--- src/rtl/updown_dir_if.sv ---
// Link between the direction controller and the up/down counter it steers.
// master = direction controller, slave = counter.
interface updown_dir_if #(
  parameter int WIDTH = 6
);
  logic [WIDTH-1:0] Count;
  logic             UpOrDown;
  logic             turn;

  modport master (input Count, output UpOrDown, output turn);
  modport slave  (output Count, input UpOrDown, input turn);
endinterface

--- src/rtl/updown_dir_ctrl.sv ---
// Direction controller for the up/down counter: debounced button toggle (MANUAL)
// or LO/HI ping-pong (AUTO). All outputs are registered.
module updown_dir_ctrl #(
  parameter int WIDTH      = 6,
  parameter int LO         = 5,
  parameter int HI         = 40,
  parameter int DEB_CYCLES = 4
) (
  input  logic          Clk,
  input  logic          reset,
  input  logic          mode,
  input  logic          btn_raw,
  updown_dir_if.master  bus
);
  localparam int CW = (DEB_CYCLES > 2) ? $clog2(DEB_CYCLES) : 1;
  localparam logic [CW-1:0]    DEB_LAST = CW'(DEB_CYCLES - 1);
  localparam logic [WIDTH-1:0] HI_M1    = WIDTH'(HI - 1);
  localparam logic [WIDTH-1:0] LO_P1    = WIDTH'(LO + 1);

  typedef enum logic {DN = 1'b0, UP = 1'b1} dir_t;

  logic          s1, s2, deb, turn_q, press;
  logic [CW-1:0] cnt;
  dir_t          dir, dir_nxt;

  // deb rises on exactly this edge; releases never qualify
  assign press = s2 & ~deb & (cnt == DEB_LAST);

  // one-step lookahead because the counter sees the direction a cycle late
  always_comb begin
    dir_nxt = dir;
    if (mode) begin
      if (dir == UP && bus.Count >= HI_M1)      dir_nxt = DN;
      else if (dir == DN && bus.Count <= LO_P1) dir_nxt = UP;
    end else if (press) begin
      dir_nxt = (dir == UP) ? DN : UP;
    end
  end

  always_ff @(posedge Clk) begin
    if (reset) begin
      s1     <= 1'b0;
      s2     <= 1'b0;
      deb    <= 1'b0;
      cnt    <= '0;
      dir    <= UP;
      turn_q <= 1'b0;
    end else begin
      s1 <= btn_raw;
      s2 <= s1;
      if (s2 == deb) begin
        cnt <= '0;
      end else if (cnt == DEB_LAST) begin
        deb <= s2;
        cnt <= '0;
      end else begin
        cnt <= cnt + 1'b1;
      end
      dir    <= dir_nxt;
      turn_q <= (dir_nxt != dir);
    end
  end

  assign bus.UpOrDown = dir;
  assign bus.turn     = turn_q;
endmodule

--- src/flat_wrapper.sv ---
// flat-port wrapper written by rule: the top's interface ports become plain ports
module updown_dir_ctrl_flat 
#(
  parameter int WIDTH      = 6,
  parameter int LO         = 5,
  parameter int HI         = 40,
  parameter int DEB_CYCLES = 4
)
  (Clk, reset, mode, btn_raw, bus_Count, bus_UpOrDown, bus_turn);
  updown_dir_if #(.WIDTH(WIDTH)) bus_i ();
  input  logic Clk;
  input  logic reset;
  input  logic mode;
  input  logic btn_raw;
  input wire logic [$bits(bus_i.Count)-1:0] bus_Count;
  output wire logic [$bits(bus_i.UpOrDown)-1:0] bus_UpOrDown;
  output wire logic [$bits(bus_i.turn)-1:0] bus_turn;
  assign bus_i.Count = bus_Count;
  assign bus_UpOrDown = bus_i.UpOrDown;
  assign bus_turn = bus_i.turn;
  updown_dir_ctrl #(.WIDTH(WIDTH), .LO(LO), .HI(HI), .DEB_CYCLES(DEB_CYCLES)) u_core (.Clk(Clk), .reset(reset), .mode(mode), .btn_raw(btn_raw), .bus(bus_i));
endmodule
--- config.mk ---
export PLATFORM = ihp-sg13g2
export DESIGN_NAME = updown_dir_ctrl_flat
export DESIGN_NICKNAME = d
export VERILOG_FILES = /design/src/rtl/updown_dir_if.sv /design/src/rtl/updown_dir_ctrl.sv /design/src/flat_wrapper.sv
export SDC_FILE = /design/constraint.sdc
export NUM_CORES = 1
export LEC_CHECK = 0
export ABC_AREA = 1
export ABC_CLOCK_PERIOD_IN_PS = 900
export BUFFER_PORTS_ARGS = -buffer_cell sg13g2_buf_1
export CORE_AREA = 18 18 81 84
export CTS_CLUSTER_DIAMETER = 100
export DETAILED_ROUTE_END_ITERATION = 6
export DIE_AREA = 0 0 99 102
export GPL_TIMING_DRIVEN = 0
export PLACE_DENSITY = 0.3
export SETUP_SLACK_MARGIN = 0.02
export SLEW_MARGIN = 30
export SYNTH_ARGS = -nofsm -noshare
export SYNTH_HDL_FRONTEND = slang
export SYNTH_SLANG_ARGS = --single-unit
--- constraint.sdc ---
create_clock -name Clk -period 0.9 [get_ports Clk]
set_clock_uncertainty 0.2 [all_clocks]
set_input_delay 0 -clock Clk [delete_from_list [all_inputs] [get_ports Clk]]
set_output_delay 0 -clock Clk [all_outputs]
set_load 0.01 [all_outputs]
==> results.txt, run 1 <==
Pleak: 196.4 nW
Layout cell share with drive strength beyond 1: 27.94%
Min Tclk post-route: 0.9408 ns
Clock sink total: 7
Routed length per instance: 15.75 um
Worst VDD drop: 5.707 mV
Synth warn: 1
Worst-skew pair later-pin latency: 0.15 ns
Deepest clock path buffer count: 2
CTS buffer count: 3
Final setup viols: 1
Detailed router's first-iteration violation count: 11
Clock slew at reported path FFs: 0.05 ns
Die height: 102 um
Crit Path Class: reg2reg
Pwr Density: 724.4 nW/um^2
CORE AREA: 4010 um^2
Initial Util: 16.20%
First-pass GRT wire length: 1800 um
Register area: 352.0 um^2
Critical Path, Cell by Cell: nand2_2, nor3_2, nor2b_1, nand2_2, nand2_1, nand2_1, nor2b_1
Syn Inst Count: 41
Final wirelength: 1071 um
Max Freq: 1063 MHz
Sw frac: 16.55%
Max-fanout violation count: 0
Seq pwr share: 68.7%
Filler Cells Inserted: 297
Area of the multi-input gates: 270.3 um^2
Worst setup EP type: flip-flop
Final worst path period share: 104.5%
Power share of the combinational group: 9.0%
Vias in the first global route: 312
Die ar.: 10,100 um^2
I/O pins: 12
Ant. Diodes: 0
Slew headroom: 95.73%
Max H-tree Level: 1
Violated checks: hold timing, setup timing
Vias: 285
GRT Total Usage: 1.856%
Site row count: 17
Worst hold slack: -0.07344 ns
Max-Cap Viols: 0
Final nets: 79
Register area share after synthesis: 52.79%
Synth Cell Area: 649.6 um^2
Final hold violation count: 1
Routability Congestion: 0.4541
Outcome: complete, but fails checks
Hold buffer count at CTS: 2
Util after Layout: 21.95%
FF+latch count, synth: 7
RSZ-0062 raised after global routing: yes
Non-filler instance count after layout: 68
# port buffers: 11
Routed Antenna Nets: 0
Critical path buffers and inverters: 0
Avg Vias per Cell: 4.191
Die width: 99 um
Total gr overflow: 0
Tap cells: 0
CP Max Fanout: 3
Critical path arrival: 0.77 ns
Largest net degree at the start of global routing: 5
Slew of the pin with the lowest slew margin: 0.1071 ns
Largest stage delay on the critical path: 0.20 ns
Int Pwr: 0.5318 mW
Drc violations: 0
Post-route setup slack: -0.04085 ns
Hold Path Class: in2reg
Initial antenna violation count: 0
Clock network fraction of total power: 22.3%
WP data required: 0.73 ns
Worst Setup Start Kind: flip-flop
Post-synth cell types: 15
Switching pwr: 0.1055 mW
CTS tree: built
CP delay by family, top: simple AND/OR/NAND/NOR gates
Syn-to-layout area delta: 35.47%
Inst Count DP: 58
Avg Inst Size Synth: 15.84 um^2
Critical Path Slowest Stage Cell: dfrbpq_2
First-pass iteration count of the detailed router: 3
Root Driver: buf_2
Fin. max-slew vios: 0
-- cells by family (layout without fill, tap and decap cells) --
group / after synthesis / count (layout) / synth area share [%]
buffers and inverters: 4 / 25 / 4.469
AO/OA/AOI/OAI: 4 / 4 / 5.587
flip-flops: 7 / 7 / 52.79
other: 1 / 7 / 1.117
XOR/XNOR: 1 / 1 / 2.235
AND/OR/NAND/NOR: 24 / 24 / 33.80
-- what timing repair did --
action	in CTS	in global routing
pin swaps	4	1
setup endpoints to repair	2	5
gates resized for setup	4	1
setup buffers	3	1
endpoints found under the hold margin	7	1
-- placed cells by master, fill, tap and decap left out --
cell and instances:
and2_1 1, nand2_1 5, buf_2 5, dlygate4sd3_1 2, nand2_2 4, nand2b_1 1, inv_1 1, o21ai_1 3
a21oi_1 1, nand3b_1 1, inv_2 4, nor3_2 1, nand3_1 3, tiehi 7, dfrbpq_2 5, nor2b_1 4
dfrbpq_1 2, xnor2_1 1, nor2_1 4, buf_1 13
-- worst paths after layout --
check / startpoint / to / slack, ns / depth (start not counted)
worst max-delay path: u_core.cnt[1] / u_core.bus.turn / -0.04 / 7
worst min-delay path: mode / u_core.bus.UpOrDown / -0.07 / 5
worst max register to register: u_core.cnt[1] / u_core.bus.turn / -0.04 / 7
worst min register to register: u_core.s1 / u_core.s2 / 0.06 / 1
-- worst min-delay path, stage by stage --
cell	delay, ns
buf_1	0.06
inv_2	0.03
a21oi_1	0.04
nand2_2	0.04
nand3_1	0.08
-- synth_stat cells, drive strengths merged --
cell type | instances | area, um^2
inv | 4 | 29.03
nand3b | 1 | 12.70
and2 | 1 | 9.072
nor2 | 4 | 29.03
nor2b | 4 | 36.29
xnor2 | 1 | 14.52
a21oi | 1 | 9.072
o21ai | 3 | 27.22
tiehi | 1 | 7.258
nand2b | 1 | 9.072
nand3 | 3 | 27.22
dfrbpq | 7 | 342.9
nand2 | 9 | 79.83
nor3 | 1 | 16.33
-- cell type report --
cell class	instances	area share, %
inverters	4	3.299
tie cells	7	5.773
flip-flops and latches	7	40.00
clock buffers	3	3.093
clock inverters	1	0.6186
multi-input cells	29	30.72
repair buffers	17	16.49
-- stage by stage --
step / instance area (um^2) / setup WS (ns) / total power [mW] / setup TNS, ns
after CTS: 870.9 / -0.04773 / 0.6451 / -0.04773
after floorplan: 696.7 / -0.006366 / 0.4748 / -0.006366
after global placement: 776.6 / -0.06062 / 0.4944 / -0.06062
after global routing: 880.0 / -0.09379 / 0.6756 / -0.2106
final: 880.0 / -0.04085 / 0.6375 / -0.04085
after detailed placement: 776.6 / -0.05929 / 0.4940 / -0.05929
-- per-layer routing --
layer	track usage, %	up-vias	wire [um]
Metal5	0	-	0
Metal1	-	180	-
Metal4	0	0	0
Metal2	4.513	105	655
Metal3	3.047	0	416
-- state kept, by name (all words and copies together) (netlist names) --
name                 cells
u_core.cnt               2
u_core.bus.turn          1
u_core.bus.UpOrDown      1
u_core.deb               1
u_core.s2                1
u_core.s1                1
-- power groups by stage --
| stage | Clock, mW | Combinational, mW | Sequential [mW] |
|---|---|---|---|
| after CTS | 0.150 | 0.0579 | 0.438 |
| after global routing | 0.173 | 0.0656 | 0.437 |
| final | 0.142 | 0.0577 | 0.438 |
| after floorplan | 0 | 0.0311 | 0.444 |
| after global placement | 0 | 0.0519 | 0.443 |
| after detailed placement | 0 | 0.0515 | 0.442 |
Note: power is estimated with default switching activity, not from simulation.
==> run 2, diff against run 1 <==
Settings changed: ABC_CLOCK_PERIOD_IN_PS 900 to 1000.
Clock period 0.9 ns to 1 ns, I/O delays scaled along.
==> results.txt, run 2 (synthesis results as in run 1) <==
Outcome: complete, but fails checks
Pwr Density: 627.0 nW/um^2 (-13%)
Seq pwr share: 67.9% (-0.8 points)
CTS tree: built
Initial Util: 16.20% (unchanged)
Hold Path End: u_core.bus.UpOrDown
Hold Path Class: in2reg
Critical Path, Cell by Cell: dlygate4sd3_1, buf_1, nor2_1, nand2_1, nand2_1, nand2_2, nand3_1, nand2_1, nor2b_1
Critical path arrival: 0.79 ns (+0.02 ns)
Die height: 102 um (unchanged)
Ant. Diodes: 0 (unchanged)
Slew of the pin with the lowest slew margin: 0.1015 ns (-0.005594 ns)
Clock sink total: 7 (unchanged)
Tap cells: 0 (unchanged)
Deepest clock path buffer count: 2 (unchanged)
Final hold violation count: 1 (unchanged)
Initial antenna violation count: 0 (unchanged)
CP Max Fanout: 3 (unchanged)
Cells on worst reg2reg path: 7 (unchanged)
Int Pwr: 0.4862 mW (-8.6%)
Root Driver: buf_2
Power share of the combinational group: 10.7% (+1.7 points)
Worst Setup Start Kind: input port
Sw frac: 16.16% (-0.39 points)
Critical Path Slowest Stage Cell: dlygate4sd3_1
Max Freq: 1040 MHz
Clock network fraction of total power: 21.4% (-0.9 points)
HP Start: bus_Count[4]
Site row count: 17 (unchanged)
Total gr overflow: 0 (unchanged)
Max-Cap Viols: 0 (unchanged)
Max reg flops: 2 (unchanged)
Worst setup EP type: flip-flop
Largest stage delay on the critical path: 0.36 ns (+0.16 ns)
Max-fanout violation count: 0 (unchanged)
FF-to-FF Start: u_core.deb
First-pass iteration count of the detailed router: 2 (-1)
Avg Vias per Cell: 4.465 (+6.5%)
Routed length per instance: 15.79 um (+0.25%)
Worst VDD drop: 2.639 mV (-54%)
WP data required: 0.83 ns (+0.10 ns)
Final wirelength: 1121 um (+4.7%)
Vias in the first global route: 319 (+2.2%)
Biggest register: u_core.cnt
Vias: 317 (+11%)
Clock slew at reported path FFs: 0.05 ns (about the same)
Layout cell share with drive strength beyond 1: 23.94% (-4.0 points)
Pleak: 195.9 nW (-0.25%)
First-pass GRT wire length: 1728 um (-4.0%)
CP delay by family, top: buffers and inverters
Most common cell after layout, fill and taps aside: buf_1
WHS Path Cells: 6 (+1)
Critical path buffers and inverters: 2 (+2)
Final setup viols: 0 (-1)
Min Tclk post-route: 0.9614 ns
Worst-skew pair later-pin latency: 0.15 ns (about the same)
Worst hold slack: -0.001580 ns (+0.07186 ns)
Die width: 99 um (unchanged)
CP most frequent cell: nand2_1
Slew headroom: 95.95% (+0.22 points)
GRT Total Usage: 1.763% (-0.094 points)
Die ar.: 10,100 um^2 (unchanged)
Switching pwr: 0.09373 mW (-11%)
Violated checks: hold timing
Routability Congestion: 0.4581 (+0.88%)
I/O pins: 12 (unchanged)
Most frequent cells in the layout: 15 x buf_1, 7 x tiehi, 5 x nand2_1, 5 x dlygate4sd3_1, 5 x dfrbpq_2
RSZ-0062 raised after global routing: yes
Syn-to-layout area delta: 42.46%
CTS buffer count: 3 (unchanged)
Final worst path period share: 96.14%
Detailed router's first-iteration violation count: 10 (-1)
Routed Antenna Nets: 0 (unchanged)
Sum Neg Setup Slack: 0 ns (+0.04085 ns)
CORE AREA: 4010 um^2 (unchanged)
Fin. max-slew vios: 0 (unchanged)
Worst R2R End: u_core.bus.turn
# port buffers: 11 (unchanged)
Crit Path Class: in2reg
Final nets: 82 (+3.8%)
Max H-tree Level: 1 (unchanged)
Drc violations: 0 (unchanged)
Reg2reg setup slack: 0.05 ns (+0.09 ns)
Largest net degree at the start of global routing: 5 (unchanged)
Util after Layout: 23.08% (+1.1 points)
## run 2: changes by cell type in the layout (fill, tap and decap cells not counted), sizes merged
cell,previous run,this run
dlygate4sd3,2,5
## run 2: worst max-delay path by stage
stage | from | to | cells past startpoint
floorplan | u_core.cnt[0] | u_core.bus.turn | 6
global placement | u_core.cnt[0] | u_core.bus.turn | 6
detailed placement | u_core.cnt[0] | u_core.bus.turn | 6
CTS | u_core.deb | u_core.bus.turn | 7
global route | u_core.deb | u_core.bus.turn | 7
finish | bus_Count[3] | u_core.bus.turn | 9
## run 2: repair_timing
| item | CTS | global route |
|---|---|---|
| endpoints found under the hold margin | 7 | 0 |
| pin swaps | 2 | 1 |
| setup buffers | 1 | 3 |
| hold buffers | 5 | 0 |
| resized for setup | 0 | 5 |
| setup endpoints to repair | 1 | 1 |
## run 2: cell type report
cell class | count | area [um^2]
Clock buffer | 3 | 27.22
Inverter | 4 | 29.03
Timing Repair Buffer | 20 | 190.5
Multi-Input combinational cell | 29 | 270.3
Sequential cell | 7 | 352.0
Clock inverter | 1 | 5.443
Tie cell | 7 | 50.80
Fill cell | 289 | 3084
## run 2: tightest hold or removal path: stages
cell and delay, ns:
buf_1 0.05, nor2_1 0.03, nand2_1 0.03, nand2_1 0.06, nand2_2 0.05, nand3_1 0.08
## run 2: metrics by stage
stage | instance area (um^2) | hold WS (ns) | power, mW | setup WS, ns | std cells
CTS | 894.5 | -0.008354 | 0.5842 | 0.02108 | 68
global route | 925.3 | 0.01803 | 0.6151 | 0.003575 | 71
floorplan | 693.1 | -0.1472 | 0.4260 | 0.07799 | 47
detailed placement | 772.9 | -0.04640 | 0.4434 | 0.02899 | 58
finish | 925.3 | -0.001580 | 0.5801 | 0.03863 | 71
global placement | 772.9 | -0.04858 | 0.4439 | 0.01782 | 58
## run 2: power by group through the flow
stage	Clock (mW)	Sequential, mW	Combinational (mW)
2_1_floorplan	0	0.398	0.0280
3_3_place_gp	0	0.397	0.0468
3_5_place_dp	0	0.397	0.0463
4_1_cts	0.134	0.392	0.0583
5_1_grt	0.153	0.393	0.0691
6_report	0.124	0.394	0.0623
## run 2: metal layers
| metal | track usage, % | routed length, um | part of all wire [%] |
|---|---|---|---|
| Metal5 | 0 | 0 | 0 |
| Metal4 | 0 | 0 | 0 |
| Metal3 | 3.047 | 454 | 40 |
| Metal2 | 4.090 | 666 | 59 |
==> run 3, diff against run 2 <==
Settings changed: ABC_AREA 1 to not set.
==> results.txt, run 3 <==
Outcome: complete, but fails checks
Violated checks: hold timing
Register area share after synthesis: 54.16% (+1.4 points)
Max Freq: 1024 MHz (-1.6%)
First-pass GRT wire length: 1836 um (+6.3%)
GR Util Metal3: 2.861% (-0.19 points)
Worst hold slack: -0.03349 ns (-0.03191 ns)
Die height: 102 um (unchanged)
Site row count: 17 (unchanged)
Clock slew at reported path FFs: 0.05 ns (about the same)
Critical path arrival: 0.82 ns (+0.03 ns)
Metal3 wire len: 395 um (-13%)
Total gr overflow: 0 (unchanged)
Slew of the pin with the lowest slew margin: 0.1587 ns (+0.05719 ns)
Metal2 Usage GRT: 4.748% (+0.66 points)
Max reg flops: 2 (unchanged)
Initial antenna violation count: 0 (unchanged)
Ys flop type: dfrbpq_1
GRT Metal4 Usage: 0% (unchanged)
Deepest clock path buffer count: 2 (unchanged)
Avg Inst Size Synth: 17.59 um^2 (+11%)
Worst Setup Start Kind: input port
CORE AREA: 4010 um^2 (unchanged)
Clock sink total: 7 (unchanged)
Most frequent cells in the layout: 14 x buf_1, 7 x tiehi, 4 x dlygate4sd3_1, 4 x dfrbpq_1
Fin. max-slew vios: 0 (unchanged)
CTS tree: built
CP Max Fanout: 6 (+3)
Cells on worst reg2reg path: 4 (-3)
Reg2reg setup slack: 0.05 ns (about the same)
Ant. Diodes: 0 (unchanged)
Synth top area share: 54.16% (+1.4 points)
Final Power: 0.5657 mW (-2.5%)
Die ar.: 10,100 um^2 (unchanged)
Final hold violation count: 1 (unchanged)
Yosys top cell by area: dfrbpq_1
RSZ-0062 raised after global routing: yes
Filler Cells Inserted: 301 (+4.2%)
WL Metal2: 755 um (+13%)
Worst-skew pair later-pin latency: 0.15 ns (about the same)
GRT Total Usage: 1.856% (+0.094 points)
Min Tclk post-route: 0.9766 ns (+0.01523 ns)
Hpwl dp: 869.1 um
Routability Congestion: 0.4510 (-1.5%)
Layout cell share with drive strength beyond 1: 15.63% (-8.3 points)
Worst VDD drop: 2.175 mV (-18%)
First-pass iteration count of the detailed router: 3 (+1)
Max-fanout violation count: 0 (unchanged)
# port buffers: 11 (unchanged)
Root Driver: buf_2
Avg Vias per Cell: 4.672 (+4.6%)
FF-to-FF Start: u_core.cnt[1]
WHS Path Cells: 4 (-2)
Final setup viols: 0 (unchanged)
Tap cells: 0 (unchanged)
Pleak: 193.9 nW (-1.0%)
Initial Util: 15.79% (-0.41 points)
Syn Inst Count: 36 (-12%)
Synth warn: 1 (unchanged)
Sum Neg Setup Slack: 0 ns (unchanged)
Final wirelength: 1151 um (+2.7%)
Top post-synthesis cells by area: dfrbpq_1 54%, xnor2_1 4.6%, nor2_1 3.4%, mux2_1 2.9%, nand3_1 2.9%
Final nets: 75 (-8.5%)
Util after Layout: 22.31% (-0.77 points)
Detailed router's first-iteration violation count: 3 (-7)
Most frequent cell after synthesis: dfrbpq_1
Most common cell after layout, fill and taps aside: buf_1
Crit Path Class: in2reg
Syn-to-layout area delta: 41.26%
Hold Path Class: in2reg
Routed Antenna Nets: 0 (unchanged)
Routed length per instance: 17.98 um (+14%)
Max H-tree Level: 1 (unchanged)
FF+latch count, synth: 7 (unchanged)
Worst R2R End: u_core.bus.UpOrDown
WP data required: 0.84 ns (about the same)
Final Cell Area: 894.5 um^2 (-3.3%)
Post-synth cell types: 21 (+6)
Slew headroom: 93.67% (-2.3 points)
Final worst path period share: 97.66% (+1.5 points)
Post-synth top cells: 7 x dfrbpq_1, 3 x inv_1, 3 x nor2_1
Routed Metal4 length: 0 um (unchanged)
Vias: 299 (-5.7%)
Worst setup EP type: flip-flop
Synth Cell Area: 633.2 um^2 (-2.5%)
Placed Area: 756.6 um^2 (-2.1%)
Pwr Density: 632.4 nW/um^2 (+0.87%)
Largest net degree at the start of global routing: 8 (+3)
I/O pins: 12 (unchanged)
Biggest register: u_core.cnt
Launch point of the worst path: mode
Die width: 99 um (unchanged)
Crit path to: u_core.bus.UpOrDown
Max-Cap Viols: 0 (unchanged)
Vias in the first global route: 316 (-0.94%)
Hold buffer count at CTS: 4 (-1)
CTS buffer count: 3 (unchanged)
Drc violations: 0 (unchanged)
Grt peak-use layer: Metal2
[run 3: critical path: stages]
cell           delay (ns)
dlygate4sd3_1        0.36
buf_1                0.12
or2_1                0.12
mux2_1               0.11
a21o_1               0.10
[run 3: timing repair]
item                                   4_1_cts  5_1_grt
setup buffers                                3        0
setup endpoints to repair                    1        2
pin swaps                                    2        1
resized for setup                            2        3
endpoints found under the hold margin        7        1
[run 3: worst min-delay path by stage]
stage          slack (ns)    startpoint         endpoint
6_report            -0.03  bus_Count[3]  u_core.bus.turn
5_1_grt             -0.02  bus_Count[3]  u_core.bus.turn
4_1_cts             -0.06  bus_Count[3]  u_core.bus.turn
3_5_place_dp        -0.05       btn_raw        u_core.s1
3_3_place_gp        -0.05       btn_raw        u_core.s1
2_1_floorplan       -0.15         reset       u_core.deb
[run 3: stage by stage]
stage | hold WS (ns) | cells | setup WS (ns)
final | -0.03349 | 64 | 0.02340
after global routing | -0.01847 | 64 | 0.001732
after floorplan | -0.1473 | 42 | 0.05683
after detailed placement | -0.04925 | 53 | 0.009711
after CTS | -0.05985 | 64 | 0.02235
after global placement | -0.04930 | 53 | -0.005092
[run 3: layout make-up]
class                   count  area (um^2)  share of cell area, %
flip-flops and latches      7        348.4                  38.95
multi-input cells          25        277.6                  31.03
repair buffers             18        166.9                  18.66
tie cells                   7        50.80                  5.680
clock buffers               3        27.22                  3.043
inverters                   3        18.14                  2.028
clock inverters             1        5.443                 0.6085
[run 3: cell families after synthesis]
logic type / after synthesis / share of synthesized area (%)
flip-flops: 7 / 54.16
multiplexers: 1 / 2.866
AND/OR/NAND/NOR: 17 / 25.79
AO/OA/AOI/OAI: 5 / 8.877
XOR/XNOR: 2 / 4.585
other: 1 / 1.146
buffers and inverters: 3 / 2.579
[run 3: layer usage]
metal   vias up  share of wire [%]
Metal4        0                  0
Metal1      177                  -
Metal5        -                  0
Metal2      122                 66
Metal3        0                 34
[run 3: where the power goes]
group          internal [mW]  switching [mW]
Sequential             0.386         0.00451
Combinational         0.0269          0.0216
Clock                 0.0622          0.0645
Total                  0.475          0.0907
